<file path="config.mk">
export PLATFORM = asap7
export DESIGN_NAME = dbg_access_ctrl_flat
export DESIGN_NICKNAME = d
export VERILOG_FILES = /design/src/rtl/dbg_access_ctrl_if.sv /design/src/rtl/dbg_access_ctrl.sv /design/src/flat_wrapper.sv
export SDC_FILE = /design/constraint.sdc
export NUM_CORES = 1
export LEC_CHECK = 0
export ABC_AREA = 1
export BUFFER_PORTS_ARGS = -buffer_cell BUFx2_ASAP7_75t_R
export CELL_PAD_IN_SITES_DETAIL_PLACEMENT = 0
export CELL_PAD_IN_SITES_GLOBAL_PLACEMENT = 1
export CORE_MARGIN = 0.75
export CORE_UTILIZATION = 36
export CORNER = BC
export DETAILED_ROUTE_END_ITERATION = 8
export PLACE_DENSITY = 0.75
export RECOVER_POWER = 25
export SLEW_MARGIN = 25
export SYNTH_ARGS = -nofsm -noshare
export SYNTH_HDL_FRONTEND = slang
export SYNTH_SLANG_ARGS = --single-unit
</file>
<file path="constraint.sdc">
# times in ps, capacitances in fF
create_clock -name clk -period 190 [get_ports clk]
set_input_delay 38 -clock clk [delete_from_list [all_inputs] [get_ports clk]]
set_output_delay 38 -clock clk [all_outputs]
set_load 3 [all_outputs]
</file>
<file path="src/rtl/dbg_access_ctrl_if.sv">
// Debug bus sharing interface: two burst-read requesters, shared read data,
// and the exclusive debug address/data port toward the DEBUG decoder.
interface dbg_access_ctrl_if;
  localparam int unsigned AW = 32;
  localparam int unsigned DW = 32;
  localparam int unsigned LW = 8;

  logic          a_req;
  logic [AW-1:0] a_addr;
  logic [LW-1:0] a_len;
  logic          a_gnt;
  logic          a_rvalid;
  logic          a_rready;
  logic          a_done;

  logic          b_req;
  logic [AW-1:0] b_addr;
  logic [LW-1:0] b_len;
  logic          b_gnt;
  logic          b_rvalid;
  logic          b_rready;
  logic          b_done;

  logic [DW-1:0] rdata;
  logic          busy;
  logic [AW-1:0] chk_addr;
  logic [DW-1:0] chk_data;

  modport slave (
    input  a_req, a_addr, a_len, a_rready,
    input  b_req, b_addr, b_len, b_rready,
    input  chk_data,
    output a_gnt, a_rvalid, a_done,
    output b_gnt, b_rvalid, b_done,
    output rdata, busy, chk_addr
  );

  modport master (
    output a_req, a_addr, a_len, a_rready,
    output b_req, b_addr, b_len, b_rready,
    output chk_data,
    input  a_gnt, a_rvalid, a_done,
    input  b_gnt, b_rvalid, b_done,
    input  rdata, busy, chk_addr
  );
endinterface

</file>
<file path="src/rtl/dbg_access_ctrl.sv">
// Round-robin arbiter and burst sequencer that owns the debug address bus and
// returns one captured debug word per valid/ready handshake.
module dbg_access_ctrl #(
  parameter int unsigned RD_LAT = 1
) (
  input  logic               clk,
  input  logic               rstn,
  dbg_access_ctrl_if.slave   bus
);
  localparam int unsigned AW = 32;
  localparam int unsigned DW = 32;
  localparam int unsigned LW = 8;
  localparam int unsigned CW = 4;
  localparam logic [CW-1:0] WAIT_RELOAD = CW'(RD_LAT - 1);

  typedef enum logic [1:0] {ST_IDLE, ST_WAIT, ST_VALID} state_e;

  state_e        state_q, state_d;
  logic          owner_q, owner_d;   // 1: B holds the bus
  logic          last_q, last_d;     // 1: B was granted last
  logic          rvalid_q, rvalid_d;
  logic          done_q, done_d;
  logic [AW-1:0] chk_addr_q, chk_addr_d;
  logic [DW-1:0] rdata_q, rdata_d;
  logic [CW-1:0] wcnt_q, wcnt_d;
  logic [LW-1:0] len_q, len_d;

  logic own_req, own_rdy, pick_b;

  always_ff @(posedge clk) begin
    if (!rstn) begin
      state_q    <= ST_IDLE;
      owner_q    <= 1'b0;
      last_q     <= 1'b1;
      rvalid_q   <= 1'b0;
      done_q     <= 1'b0;
      chk_addr_q <= '0;
      rdata_q    <= '0;
      wcnt_q     <= '0;
      len_q      <= '0;
    end else begin
      state_q    <= state_d;
      owner_q    <= owner_d;
      last_q     <= last_d;
      rvalid_q   <= rvalid_d;
      done_q     <= done_d;
      chk_addr_q <= chk_addr_d;
      rdata_q    <= rdata_d;
      wcnt_q     <= wcnt_d;
      len_q      <= len_d;
    end
  end

  always_comb begin
    state_d    = state_q;
    owner_d    = owner_q;
    last_d     = last_q;
    rvalid_d   = rvalid_q;
    done_d     = 1'b0;
    chk_addr_d = chk_addr_q;
    rdata_d    = rdata_q;
    wcnt_d     = wcnt_q;
    len_d      = len_q;
    own_req    = owner_q ? bus.b_req    : bus.a_req;
    own_rdy    = owner_q ? bus.b_rready : bus.a_rready;
    // On a tie the requester that was not served last wins.
    pick_b     = bus.b_req & (~bus.a_req | ~last_q);

    unique case (state_q)
      ST_IDLE: begin
        if (bus.a_req || bus.b_req) begin
          owner_d    = pick_b;
          last_d     = pick_b;
          chk_addr_d = pick_b ? bus.b_addr : bus.a_addr;
          len_d      = pick_b ? bus.b_len  : bus.a_len;
          wcnt_d     = WAIT_RELOAD;
          state_d    = ST_WAIT;
        end
      end
      ST_WAIT: begin
        if (!own_req) begin
          state_d = ST_IDLE;
        end else if (wcnt_q == '0) begin
          rdata_d  = bus.chk_data;
          rvalid_d = 1'b1;
          state_d  = ST_VALID;
        end else begin
          wcnt_d = wcnt_q - CW'(1);
        end
      end
      ST_VALID: begin
        if (!own_req) begin
          rvalid_d = 1'b0;
          state_d  = ST_IDLE;
        end else if (own_rdy) begin
          rvalid_d = 1'b0;
          if (len_q == '0) begin
            done_d  = 1'b1;
            state_d = ST_IDLE;
          end else begin
            // Only the low half advances so the region select never changes.
            len_d      = len_q - LW'(1);
            chk_addr_d = {chk_addr_q[AW-1:16], chk_addr_q[15:0] + 16'd1};
            wcnt_d     = WAIT_RELOAD;
            state_d    = ST_WAIT;
          end
        end
      end
      default: state_d = ST_IDLE;
    endcase
  end

  assign bus.busy     = (state_q != ST_IDLE);
  assign bus.a_gnt    = bus.busy & ~owner_q;
  assign bus.b_gnt    = bus.busy &  owner_q;
  assign bus.a_rvalid = rvalid_q & ~owner_q;
  assign bus.b_rvalid = rvalid_q &  owner_q;
  assign bus.a_done   = done_q   & ~owner_q;
  assign bus.b_done   = done_q   &  owner_q;
  assign bus.rdata    = rdata_q;
  assign bus.chk_addr = chk_addr_q;
endmodule

</file>
<file path="src/flat_wrapper.sv">
// flat-port wrapper written by rule: the top's interface ports become plain ports
module dbg_access_ctrl_flat 
#(
  parameter int unsigned RD_LAT = 1
)
  (clk, rstn, bus_a_req, bus_a_addr, bus_a_len, bus_a_rready, bus_b_req, bus_b_addr, bus_b_len, bus_b_rready, bus_chk_data, bus_a_gnt, bus_a_rvalid, bus_a_done, bus_b_gnt, bus_b_rvalid, bus_b_done, bus_rdata, bus_busy, bus_chk_addr);
  dbg_access_ctrl_if bus_i ();
  input  logic clk;
  input  logic rstn;
  input wire logic [$bits(bus_i.a_req)-1:0] bus_a_req;
  input wire logic [$bits(bus_i.a_addr)-1:0] bus_a_addr;
  input wire logic [$bits(bus_i.a_len)-1:0] bus_a_len;
  input wire logic [$bits(bus_i.a_rready)-1:0] bus_a_rready;
  input wire logic [$bits(bus_i.b_req)-1:0] bus_b_req;
  input wire logic [$bits(bus_i.b_addr)-1:0] bus_b_addr;
  input wire logic [$bits(bus_i.b_len)-1:0] bus_b_len;
  input wire logic [$bits(bus_i.b_rready)-1:0] bus_b_rready;
  input wire logic [$bits(bus_i.chk_data)-1:0] bus_chk_data;
  output wire logic [$bits(bus_i.a_gnt)-1:0] bus_a_gnt;
  output wire logic [$bits(bus_i.a_rvalid)-1:0] bus_a_rvalid;
  output wire logic [$bits(bus_i.a_done)-1:0] bus_a_done;
  output wire logic [$bits(bus_i.b_gnt)-1:0] bus_b_gnt;
  output wire logic [$bits(bus_i.b_rvalid)-1:0] bus_b_rvalid;
  output wire logic [$bits(bus_i.b_done)-1:0] bus_b_done;
  output wire logic [$bits(bus_i.rdata)-1:0] bus_rdata;
  output wire logic [$bits(bus_i.busy)-1:0] bus_busy;
  output wire logic [$bits(bus_i.chk_addr)-1:0] bus_chk_addr;
  assign bus_i.a_req = bus_a_req;
  assign bus_i.a_addr = bus_a_addr;
  assign bus_i.a_len = bus_a_len;
  assign bus_i.a_rready = bus_a_rready;
  assign bus_i.b_req = bus_b_req;
  assign bus_i.b_addr = bus_b_addr;
  assign bus_i.b_len = bus_b_len;
  assign bus_i.b_rready = bus_b_rready;
  assign bus_i.chk_data = bus_chk_data;
  assign bus_a_gnt = bus_i.a_gnt;
  assign bus_a_rvalid = bus_i.a_rvalid;
  assign bus_a_done = bus_i.a_done;
  assign bus_b_gnt = bus_i.b_gnt;
  assign bus_b_rvalid = bus_i.b_rvalid;
  assign bus_b_done = bus_i.b_done;
  assign bus_rdata = bus_i.rdata;
  assign bus_busy = bus_i.busy;
  assign bus_chk_addr = bus_i.chk_addr;
  dbg_access_ctrl #(.RD_LAT(RD_LAT)) u_core (.clk(clk), .rstn(rstn), .bus(bus_i));
endmodule
</file>
* Yosys cells after proc, flatten, opt, wreduce, memory -nomap -nowiden
Cells that the tools add are included.
Word-level totals: register bits after elaboration 82, latch bits 0, memory bits (writable) 0, memory bits (read-only) 0, input port bits 118, output and inout bits 71, word-level logic and storage cells 86, memories 0
Cells by class: add/sub/neg operators 3, multipliers 0, div/mod/pow operators 0, magnitude comparators 0, equality and inequality tests 11, shift operators 0, muxes and demuxes 34, bitwise gates (word level) 12, reduce and logical (&&, ||, !) cells 16
Operators with widths (count):
- 2-to-1 mux 32 bit | 4
- one-hot mux 32 bit (2 select lines) | 1
- 2-to-1 mux 8 bit | 5
- 2-to-1 mux 4 bit | 6
- adder 16 x 1 -> 16 bit, second input constant | 1
- 2-to-1 mux 16 bit | 1
- one-hot mux 8 bit (2 select lines) | 1
- one-hot mux 4 bit (3 select lines) | 1
- 2-to-1 mux 2 bit | 5
- inequality test 2 x 1 -> 1 bit, second input constant | 5
- AND reduction 3 bit | 3
- logical NOT 8 bit | 1
- 2-to-1 mux 1 bit | 8
- AND reduction 4 bit | 2
- subtractor 8 x 1 -> 8 bit, second input constant | 1
- AND 1 bit | 7
- AND reduction 7 bit | 1
- inequality test 3 bit, second input constant | 2
- one-hot mux 2 bit (3 select lines) | 1
- nonzero test 2 bit | 3
- AND reduction 5 bit | 1
- logical NOT 4 bit | 1
- inequality test 2 bit, second input constant | 2
- inverter 1 bit | 4
- 9 further kinds | 9

* Logic depth before layout (Yosys ltp)
Gate-level depths: netlist of the first run.
depth in word-level cells 6, gate-level depth with buffers 10, gate-level depth less buffers 8

* Least setup slack after synthesis of the first run
Ideal clock, no wire load.
path kind reg-to-reg, start point register u_core.len_q[0], end point register u_core.wcnt_q[0], arrival time 186.6 ps, setup slack -12.0 ps, cell stages (with the launch flop) 10, period minus slack after synthesis 202.0 ps, cells stage by stage DFFHQNx1 NAND2x2 NOR2x2 NAND2x2 NOR2x1 NOR2x1 BUFx4f NAND2x1 AND2x2 NOR2x1
Between the ends: word-level cells in the longest chain between the ends 3
RTL lines:
- from (decl) | RTL line dbg_access_ctrl.sv:26 | logic [LW-1:0] len_q, len_d;
- from (signal assigned) | RTL line dbg_access_ctrl.sv:50 | len_q <= len_d;
- logical NOT 8 bit | RTL line dbg_access_ctrl.sv:97 | if (len_q == '0) begin
- inequality test 2 bit (no line)
- AND reduction 7 bit (no line)
- to (signal assigned) | RTL line dbg_access_ctrl.sv:49 | wcnt_q <= wcnt_d;
- to (decl) | RTL line dbg_access_ctrl.sv:25 | logic [CW-1:0] wcnt_q, wcnt_d;
Every way passes these cells. A chain may end at the register's enable or synchronous reset.

* Worst setup path after layout of the first run
start point register u_core.state_q[1], end point register u_core.chk_addr_q[6] (netlist: u_core.bus.chk_addr[6])
Between the ends: word-level cells in the longest chain between the ends 3
RTL lines:
- from (decl) | RTL line dbg_access_ctrl.sv:18 | state_e state_q, state_d;
- from (signal assigned) | RTL line dbg_access_ctrl.sv:42 | state_q <= state_d;
- equality test 2 bit / logical NOT 2 bit (equally long branches) | RTL line dbg_access_ctrl.sv:69 | unique case (state_q)
- inequality test 2 x 1 -> 1 bit (no line), or another cell as far along
- AND reduction 5 bit (no line)
- to (signal assigned) | RTL line dbg_access_ctrl.sv:47 | chk_addr_q <= chk_addr_d;
- to (decl) | RTL line dbg_access_ctrl.sv:23 | logic [AW-1:0] chk_addr_q, chk_addr_d;
Several ways; a longest one is shown, not always the timed one.

==> results of run 1 <==
==> registers in the layout (all words and copies together), names as in the netlist <==
signal / count
u_core.wcnt_q: 4
u_core.len_q: 8
u_core.bus.rdata: 32
u_core.bus.chk_addr: 32
u_core.owner_q: 1
u_core.done_q: 1
u_core.rvalid_q: 1
u_core.last_q: 1
u_core.state_q: 2
==> how the worst max path moves through the flow <==
| stage | startpoint | end | cells past startpoint |
|---|---|---|---|
| floorplan | u_core.owner_q | u_core.len_q[0] | 9 |
| global placement | bus_a_req | u_core.bus.chk_addr[13] | 10 |
| detailed placement | u_core.owner_q | u_core.wcnt_q[0] | 9 |
| CTS | u_core.state_q[1] | u_core.bus.chk_addr[6] | 9 |
| global route | u_core.state_q[1] | u_core.bus.chk_addr[6] | 10 |
| finish | u_core.state_q[1] | u_core.bus.chk_addr[6] | 10 |
==> cell families after synthesis <==
group | synth area share, %
AO/OA/AOI/OAI | 32.4
XOR/XNOR | 1.50
buffers and inverters | 10.2
flip-flops | 31.9
AND/OR/NAND/NOR | 24.0
==> repair_timing <==
item | 4_1_cts | 5_1_grt
hold buffers | 31 | 1
setup buffers | 5 | 9
gates resized for setup | 15 | 35
pin swaps | 1 | 37
endpoints found under the hold margin | 31 | 1
setup endpoints to repair | 5 | 67
cloned | 0 | 3
==> cell type report <==
| class | count | area share, % |
|---|---|---|
| tap | 106 | 3.02 |
| inverter | 95 | 4.35 |
| timing repair buffer | 287 | 23.7 |
| sequential | 82 | 23.4 |
| clock inverter | 6 | 1.11 |
| multi-input combinational | 421 | 43.5 |
| clock buffer | 10 | 1.01 |
==> power groups by stage <==
stage | logic, mW | clock network, mW | registers [mW]
after floorplan | 1.01 | 0 | 0.999
after global placement | 1.33 | 0 | 0.999
after detailed placement | 1.34 | 0 | 1.00
after CTS | 1.38 | 0.449 | 0.974
after global routing | 1.50 | 0.464 | 0.984
final | 1.44 | 0.440 | 0.975
==> metal layers <==
metal / track usage, % / vias to the layer above
M7: 0 / -
M5: 2.93 / 0
M2: 17.1 / 3252
M4: 2.95 / 126
M1: - / 2562
M6: 0 / 0
M3: 18.0 / 282
==> per-stage QoR <==
step	util, %	setup slack [ps]	cell area (um2)
2_1_floorplan	-	-4.22	75.4
3_3_place_gp	45.8	1.86	94.5
3_5_place_dp	45.8	1.04	94.5
4_1_cts	48.3	-4.12	99.7
5_1_grt	49.6	-8.17	102
6_report	49.6	-2.56	102
==> cell usage in the layout, fill, tap and decap left out, types with 2 or more instances in the layout <==
cell / Yosys / layout
OA21x2: 39 / 39
INVx6: 0 / 3
NAND3x1: 6 / 6
INVx5: 0 / 2
AND2x2: 23 / 22
NAND2x1: 78 / 68
OA211x2: 16 / 16
AOI21x1: 68 / 68
INVx1: 86 / 80
NOR2x1: 74 / 68
BUFx12f: 1 / 5
DFFHQNx1: 82 / 80
AND3x1: 4 / 4
XOR2x2: 6 / 6
NOR2x2: 3 / 9
BUFx4: 0 / 10
BUFx3: 3 / 43
OAI21x1: 48 / 48
DFFHQNx2: 0 / 2
CKINVDCx6p67: 0 / 2
NAND2x2: 4 / 14
BUFx6f: 4 / 23
INVx2: 8 / 13
AOI22x1: 4 / 4
OAI22x1: 7 / 7
BUFx2: 28 / 215
AO21x1: 36 / 35
==> critical path: stages (launching register included) <==
cell	delay (ps)
DFFHQNx1	47
BUFx3	17
INVx2	6
NAND2x2	19
AOI21x1	14
NOR2x1	12
OAI21x1	12
NOR2x2	15
BUFx6f	18
NAND2x1	9
AOI21x1	9
==> impl_results.md, run 1 <==
- Status: finished with violations
- Violated checks: setup timing
- WS Path Type: flop to flop
- Initial core utilization: around 36%
- GP Congestion: between 0.5 and 0.6
- FFs w/ async S/R, synth: 0%
- Multi-input logic area: 44.5 um2
- Synth Cell Area: 75.1 um2
- FF-to-FF setup slack: -3 ps
- Final worst slack: -2.56 ps
- Total iterations of the first detailed-routing run: 3
- Top FF cell, synth: DFFHQNx1
- Worst Hold Depth: 3
- HP Start: bus_chk_data[16]
- Reg power frac: ~34%
- Area contributors post-synth: DFFHQNx1, AOI21x1, NAND2x1
- Inst Count DP: about 940
- Average wire per standard cell: 1.78 um
- Arrival time worst endpoint: ~230 ps
- Vias per inst: between 6 and 7
- Overall Power: approximately 2.8 mW
- Clock tree from TritonCTS: done
- DRT Wirelength: 1790 um
- Min-Delay Endpoint: u_core.bus.rdata[16]
- Combinational Power Share: slightly above 50%
- Sequential share of the synthesized area: a little under a third
- Final setup viols: 20
- PD cells: roughly 28,000 nW/um2
- Die area: ~250 um2
- P_int: roughly 1.7 mW
- RSZ-0062 raised after global routing: yes
- Startpoint types: flop
- Fin cells: approximately 1,000
- Tot GR Track Use: under 10%
- TNS Setup: -20.7 ps
- Clk slew on worst S/H paths: 23 ps
- Grt ovf: 0
- # Max-Cap Violations: 0
- Min Hold Slack: approximately 12 ps
- Layout cell share with drive strength beyond 1: roughly 48%
- DIE HEIGHT: approximately 16 um
- Leak pwr: about 65 nW
- Die width: between 15 and 20 um
- Synth Register Bits: between 80 and 90
- YS warnings: 1
- Largest fanout on the critical path: 8
- Initial drt markers: 43
- Mapped Nets: roughly 750
- # IOs: 189
- Layout Skew: around 3.4 ps
- R2r endpoint: u_core.bus.chk_addr[6]
- Area Overhead vs Synth: 36.3%
- Worst R2R Start: u_core.state_q[1]
- Final worst path period need: a little under 200 ps
- # rows: 53
- Max transition margin: about three quarters
- Antenna Cells: 0
- Final Hold Violating Endpoints: 0
- Switching share of power: about 40%
- CTS buffer count: 9
- WL M3: about 900 um
- Mapped Avg Cell Area: between 0.1 and 0.15 um2
- Clock power frac: between 10% and 20%
- Cell taking the most area after synthesis: DFFHQNx1
- Final ANT Viol Nets: 0
- Post-synth top cells: INVx1, DFFHQNx1, NAND2x1
- Final slew viol count: 0
- Worst min-delay path class: input pin to flop
- Worst-Margin Slew: approximately 77 ps
- Clock Latency Late Sink: just under 50 ps
- DRC Markers: 0
- Worst R2R Path Depth: 10
- Vias: slightly above 6,000
- Top sig layer: M5
- Post-synth top area share: 31.9%
- VDD IR max: 7.71 mV
- Core area: ~210 um2
- First-pass GRT wire length: approximately 2700 um
- Routed M4 length: about 140 um
- Clk sink count: 82
- Netlist cell types: 30
- Period utilization: 101%
- Switching Power: 1.16 mW
- CP Capture Type: flop
- Wire length on M2: around 650 um
- H-tree depth: 3
- Fill count: between 1,000 and 1,500
- Port buffer count: 188
- Top-count cell post-synth: INVx1
- Syn Inst Count: 636
- Critical Path RT: ~230 ps
- Max Clock Freq: around 5.2 GHz
- Hpwl dp: between 1000 and 1500 um
- Worst-case clock buffer depth: 2
- Layout net count: around 1,000
- Sequential cell area: 23.9 um2
- Vias in the first global route: between 6,000 and 7,000
- Largest net degree at the start of global routing: 32
- Clock Tree Root: BUFx4
Power figures use the tool's default switching activity.
==> inputs of run 2 (changes only) <==
--- a/config.mk
+++ b/config.mk
@@ -5,15 +5,15 @@
 export SDC_FILE = /design/constraint.sdc
 export NUM_CORES = 1
 export LEC_CHECK = 0
-export ABC_AREA = 1
+export ABC_AREA = 0
 export BUFFER_PORTS_ARGS = -buffer_cell BUFx2_ASAP7_75t_R
 export CELL_PAD_IN_SITES_DETAIL_PLACEMENT = 0
 export CELL_PAD_IN_SITES_GLOBAL_PLACEMENT = 1
 export CORE_MARGIN = 0.75
-export CORE_UTILIZATION = 36
+export CORE_UTILIZATION = 35
 export CORNER = BC
 export DETAILED_ROUTE_END_ITERATION = 8
-export PLACE_DENSITY = 0.75
+export PLACE_DENSITY = 0.74
 export RECOVER_POWER = 25
 export SLEW_MARGIN = 25
 export SYNTH_ARGS = -nofsm -noshare
==> impl_results.md, run 2 <==
- Startpoint types: flop
- Mapped Avg Cell Area: between 0.1 and 0.15 um2
- Die area: 244 um2
- Antenna Cells: 0
- Worst setup startpoint: u_core.state_q[1]
- Final worst slack: -7.82 ps
- DRC Markers: 0
- Clock tree from TritonCTS: done
- Worst min-delay path class: input pin to flop
- VDD IR max: 7.04 mV
- Die width: between 15 and 20 um
- Top-count cell post-synth: DFFHQNx1
- Overall Power: between 2 and 2.5 mW
- Violated checks: setup timing
- Final core occ: about half
- Critical Path RT: around 150 ps
- # IOs: roughly 190
- Initial core utilization: around a third
- Syn Inst Count: 569
- R2r endpoint: u_core.bus.rdata[2]
- H-tree depth: 3
- Worst-Margin Slew: between 70 and 80 ps
- Fill count: 1,052
- Clock Tree Root: BUFx4
- Worst slack, placed: -11.9 ps
- Layout cell share with drive strength beyond 1: a little under three fifths
- Hpwl dp: between 1000 and 1500 um
- Inst Count DP: roughly 900
- Synth Register Bits: 82
- Status: finished with violations
- Worst R2R Start: u_core.state_q[1]
- Period utilization: 104%
- DRT Wirelength: 1950 um
- Final ANT Viol Nets: 0
- First-pass GRT wire length: about 3000 um
- Critical Path End: bus_b_gnt
- CP Capture Type: output port
- DIE HEIGHT: about 16 um
- Vias: about 6,400
- Clock Latency Late Sink: between 40 and 50 ps
- Worst-case clock buffer depth: 2
- Worst Hold Depth: 2
- Total iterations of the first detailed-routing run: 4
- WS Path Type: flop to output port
- Cell taking the most area after synthesis: DFFHQNx1
- Area contributors post-synth: DFFHQNx1, OA211x2, NAND2x1
- # Max-Cap Violations: 0
- GP Congestion: ~0.56
- YS warnings: 1
- Post-synth top area share: between 30% and 40%
- Vias per inst: between 6 and 7
- Most frequent cells in the layout: BUFx2, OA211x2, DFFHQNx1
- Core area: between 150 and 200 um2
- Initial drt markers: 150
- Mapped Nets: 687
- Vias in the first global route: around 6,000
- # rows: 52
- Max Clock Freq: a little over 5 GHz
- PD cells: between 20,000 and 25,000 nW/um2
- Final slew viol count: 0
- Fin cells: 931
- FF-to-FF setup slack: -7 ps
- Synth Cell Area: roughly 70 um2
- CTS buffer count: 9
- Clk sink count: 82
- Area Overhead vs Synth: 39.0%
- Final Hold Violating Endpoints: 0
- RSZ-0062 raised after global routing: yes
- Max transition margin: 78.0%
- Post-synth top cells: DFFHQNx1, OA211x2, INVx1
- Tot GR Track Use: under 10%
- Clk slew on worst S/H paths: a little over 20 ps
- Worst R2R Path Depth: 7
- Final worst path period need: 198 ps
- Top FF cell, synth: DFFHQNx1
- Sequential share of the synthesized area: roughly 34%
- Final setup viols: 13
- Arrival time worst endpoint: approximately 160 ps
- Largest net degree at the start of global routing: 49
- Layout net count: 940
- Most common cell after layout, fill and taps aside: BUFx2
- Leak pwr: approximately 65 nW
- Grt ovf: 0
- # hold bufs at CTS: 0
- Netlist cell types: 37
- FFs w/ async S/R, synth: 0%
- Average wire per standard cell: 2.09 um
- Largest fanout on the critical path: 5
- Port buffer count: about 190
- Layout Skew: approximately 3.2 ps
run 2: cell count changes after synthesis, moves of 10 or more:
cell	before	now
NAND2x1	78	68
BUFx2	28	40
AO32x1	0	11
OR3x1	0	16
OA21x2	39	16
OAI21x1	48	9
NOR2x1	74	16
AND2x2	23	39
AOI21x1	68	4
INVx1	86	76
OA211x2	16	79
run 2: timing repair:
action,CTS,global route
gates cloned,2,3
endpoints found under the setup margin,24,42
setup buffers,11,6
pin swaps,10,22
resized for setup,16,20
run 2: where the power goes:
group,internal (mW),switching (mW),leakage [nW]
clock,0.377,0.247,2.50
sequential,0.754,0.0512,13.4
combinational,0.418,0.367,48.9
total,1.55,0.666,64.8
run 2: worst min path at each step:
| stage | endpoint | startpoint | slack, ps |
|---|---|---|---|
| final | u_core.bus.rdata[31] | bus_chk_data[31] | 7 |
| after global routing | u_core.bus.rdata[11] | bus_chk_data[11] | 3 |
| after CTS | u_core.bus.rdata[8] | bus_chk_data[8] | 5 |
| after detailed placement | u_core.rvalid_q | u_core.rvalid_q | 44 |
| after global placement | u_core.rvalid_q | u_core.rvalid_q | 43 |
| after floorplan | u_core.rvalid_q | u_core.rvalid_q | 41 |
run 2: layout make-up:
class	count	area [um2]	area share (%)
multi-input combinational	367	39.9	41.2
sequential	82	24.0	24.7
timing repair buffer	284	23.9	24.6
inverter	78	3.50	3.61
tap	104	3.03	3.12
clock buffer	14	2.58	2.66
clock inverter	2	0.175	0.180
run 2: per-stage QoR:
stage	hold slack (ps)	instance area, um2	setup TNS [ps]
4_1_cts	5.22	95.1	-23.4
6_report	6.99	97.0	-41.6
3_5_place_dp	43.8	90.8	-198
3_3_place_gp	42.9	90.8	-160
5_1_grt	3.50	97.0	-188
2_1_floorplan	41.3	70.2	-222
run 2: worst max-delay path, stage by stage, from the launching register on:
cell and delay, ps:
DFFHQNx1 43, BUFx3 17, AND2x4 16, INVx5 7
AND2x4 15, BUFx6f 12
run 2: cells by family (layout without fill, tap and decap cells):
family                 after synthesis  count (layout)  share of synthesized area (%)
XOR/XNOR                             5               5                           1.15
flip-flops                          82              82                           34.2
AND/OR/NAND/NOR                    167             168                           21.9
AO/OA/AOI/OAI                      192             194                           32.8
buffers and inverters              123             378                           9.94
run 2: layer usage:
metal,wire length [um],vias to the layer above,global-route usage (%)
M1,-,2500,-
M2,731,3357,21.0
M3,883,469,18.0
M4,249,86,3.46
M5,82,0,3.62
M6,0,0,0
M7,0,-,0
==> inputs of run 3 (changes only) <==
==> constraint.sdc (replaced) <==
# times in ps, capacitances in fF
create_clock -name clk -period 190 [get_ports clk]
set_input_delay 28.5 -clock clk [delete_from_list [all_inputs] [get_ports clk]]
set_output_delay 28.5 -clock clk [all_outputs]
set_load 3 [all_outputs]
==> impl_results.md, run 3 (synthesis gave the netlist of run 2 again) <==
- Worst R2R Start: u_core.len_q[2]
- Final worst slack: -8.35 ps
- Status: finished with violations
- CP Capture Type: flop
- Worst min-delay path class: input pin to flop
- Final slew viol count: 0
- FF-to-FF setup slack: -8 ps
- Violated checks: setup timing
- Layout cell share with drive strength beyond 1: between 50% and 60%
- CTS buffer count: 9
- DRC Markers: 0
- Vias in the first global route: around 6,300
- Antenna Cells: 0
- Clk sink count: just over 80
- PD cells: between 20,000 and 25,000 nW/um2
- Die area: around 240 um2
- WS Path Type: flop to flop
- # Max-Cap Violations: 0
- Clock Tree Root: BUFx4
- Vias: between 6,000 and 7,000
- Routed M4 length: between 200 and 250 um
- WL M3: between 900 and 1000 um
- Arrival time worst endpoint: between 200 and 250 ps
- Critical path buffer and inverter count: 1
- Max Clock Freq: 5.04 GHz
- Wire length on M2: ~770 um
- Inst Count DP: between 800 and 900
- H-tree depth: 3
- Worst-case clock buffer depth: 2
- Period utilization: 104%
- # IOs: ~190
- DIE HEIGHT: approximately 16 um
- Vias per inst: 6.79
- Hpwl dp: between 1000 and 1500 um
- Most frequent cells in the layout: BUFx2, OA211x2, DFFHQNx1
- Max transition margin: approximately 76%
- Total iterations of the first detailed-routing run: 4
- Final ANT Viol Nets: 0
- Final core occ: between 40% and 50%
- Critical Path RT: ~230 ps
- GP Congestion: roughly 0.57
- VDD IR max: roughly 5.0 mV
- Average wire per standard cell: ~2.1 um
- Leak pwr: around 64 nW
- Port buffer count: ~190
- Initial core utilization: 35.3%
- Startpoint types: flop
- Largest net degree at the start of global routing: between 40 and 50
- Slowest cell on crit path: DFFHQNx2
- Initial drt markers: 140
- RSZ-0062 raised after global routing: yes
- # rows: 52
- Sequential cell area: approximately 24 um2
- Largest fanout on the critical path: 8
- Worst setup startpoint: u_core.len_q[2]
- Final worst path period need: roughly 200 ps
- Final setup viols: 18
- Worst-Margin Slew: 77.2 ps
- Clk slew on worst S/H paths: around 22 ps
- Fill count: ~1,000
- Largest stage delay, worst path: between 40 and 50 ps
- Tot GR Track Use: around a tenth
- Layout net count: between 900 and 1,000
- DRT Wirelength: 1990 um
- Clock Latency Late Sink: between 40 and 50 ps
- Clock tree from TritonCTS: done
- Layout Skew: about 3.4 ps
- First-pass GRT wire length: 3030 um
- Worst path cell trace: AND5x2 -> AND4x2 -> OAI21x1 -> BUFx3 -> OA211x2 -> AOI221x1
- Most common cell after layout, fill and taps aside: BUFx2
- Grt ovf: 0
- Core area: just under 200 um2
- Multi-input logic area: 39.9 um2
- Fin cells: between 900 and 1,000
- Die width: approximately 16 um
- TNS Setup: -80.4 ps
- Area Overhead vs Synth: 40.6%
- Final Hold Violating Endpoints: 0
- Crit-path leading delay family: simple AND/OR/NAND/NOR gates
- HP Start: bus_a_len[7]
run 3: cell types whose count changed in the layout (fill, tap and decap cells not counted), sizes merged:
cell,change
AND2,-1
BUF,+23
CKINVDC,+2
INV,+2
OA21,-1
OR3,+1
run 3: layout make-up:
cell class	instances	area share (%)
timing repair buffer	311	25.9
clock buffer	10	1.38
sequential	82	24.4
multi-input combinational	366	40.6
tap	104	3.09
inverter	78	3.55
clock inverter	6	1.10
run 3: tightest hold or removal path, stage by stage:
cell	delay [ps]
BUFx2	11
NAND2x1	7
AO21x1	14
AOI21x1	7
run 3: stage by stage:
stage / instance area [um2] / power [mW] / hold slack, ps / setup WS [ps]
4_1_cts: 96.0 / 2.06 / 3.96 / -6.68
5_1_grt: 98.2 / 2.15 / 4.40 / -13.0
3_5_place_dp: 90.1 / 1.56 / 44.7 / -9.92
2_1_floorplan: 70.2 / 1.33 / 39.6 / -15.7
3_3_place_gp: 90.1 / 1.55 / 42.7 / -8.42
6_report: 98.2 / 2.09 / 5.60 / -8.35
run 3: worst paths after layout:
check | to | cells past startpoint
max | u_core.bus.chk_addr[5] | 6
min | u_core.len_q[7] | 4
max reg2reg | u_core.bus.chk_addr[5] | 6
min reg2reg | u_core.rvalid_q | 1
run 3: per-layer routing:
metal	GRT usage [%]	share of wire (%)
M2	22.2	39
M3	18.5	46
M4	2.96	11
M5	3.62	4.4
M6	0	0
M7	0	0
run 3: timing repair:
action                                  4_1_cts  5_1_grt
hold buffers                                 32        0
hold endpoints to repair                     32        0
setup buffers                                 9        6
pin swaps                                    11       20
gates cloned                                  1        7
gates resized for setup                      11       30
endpoints found under the setup margin       23       56
run 3: power breakdown:
group / internal, mW / switching [mW] / leakage (nW)
Combinational: 0.422 / 0.373 / 49.2
Sequential: 0.754 / 0.0502 / 13.4
Clock: 0.212 / 0.279 / 1.68
Total: 1.39 / 0.702 / 64.3
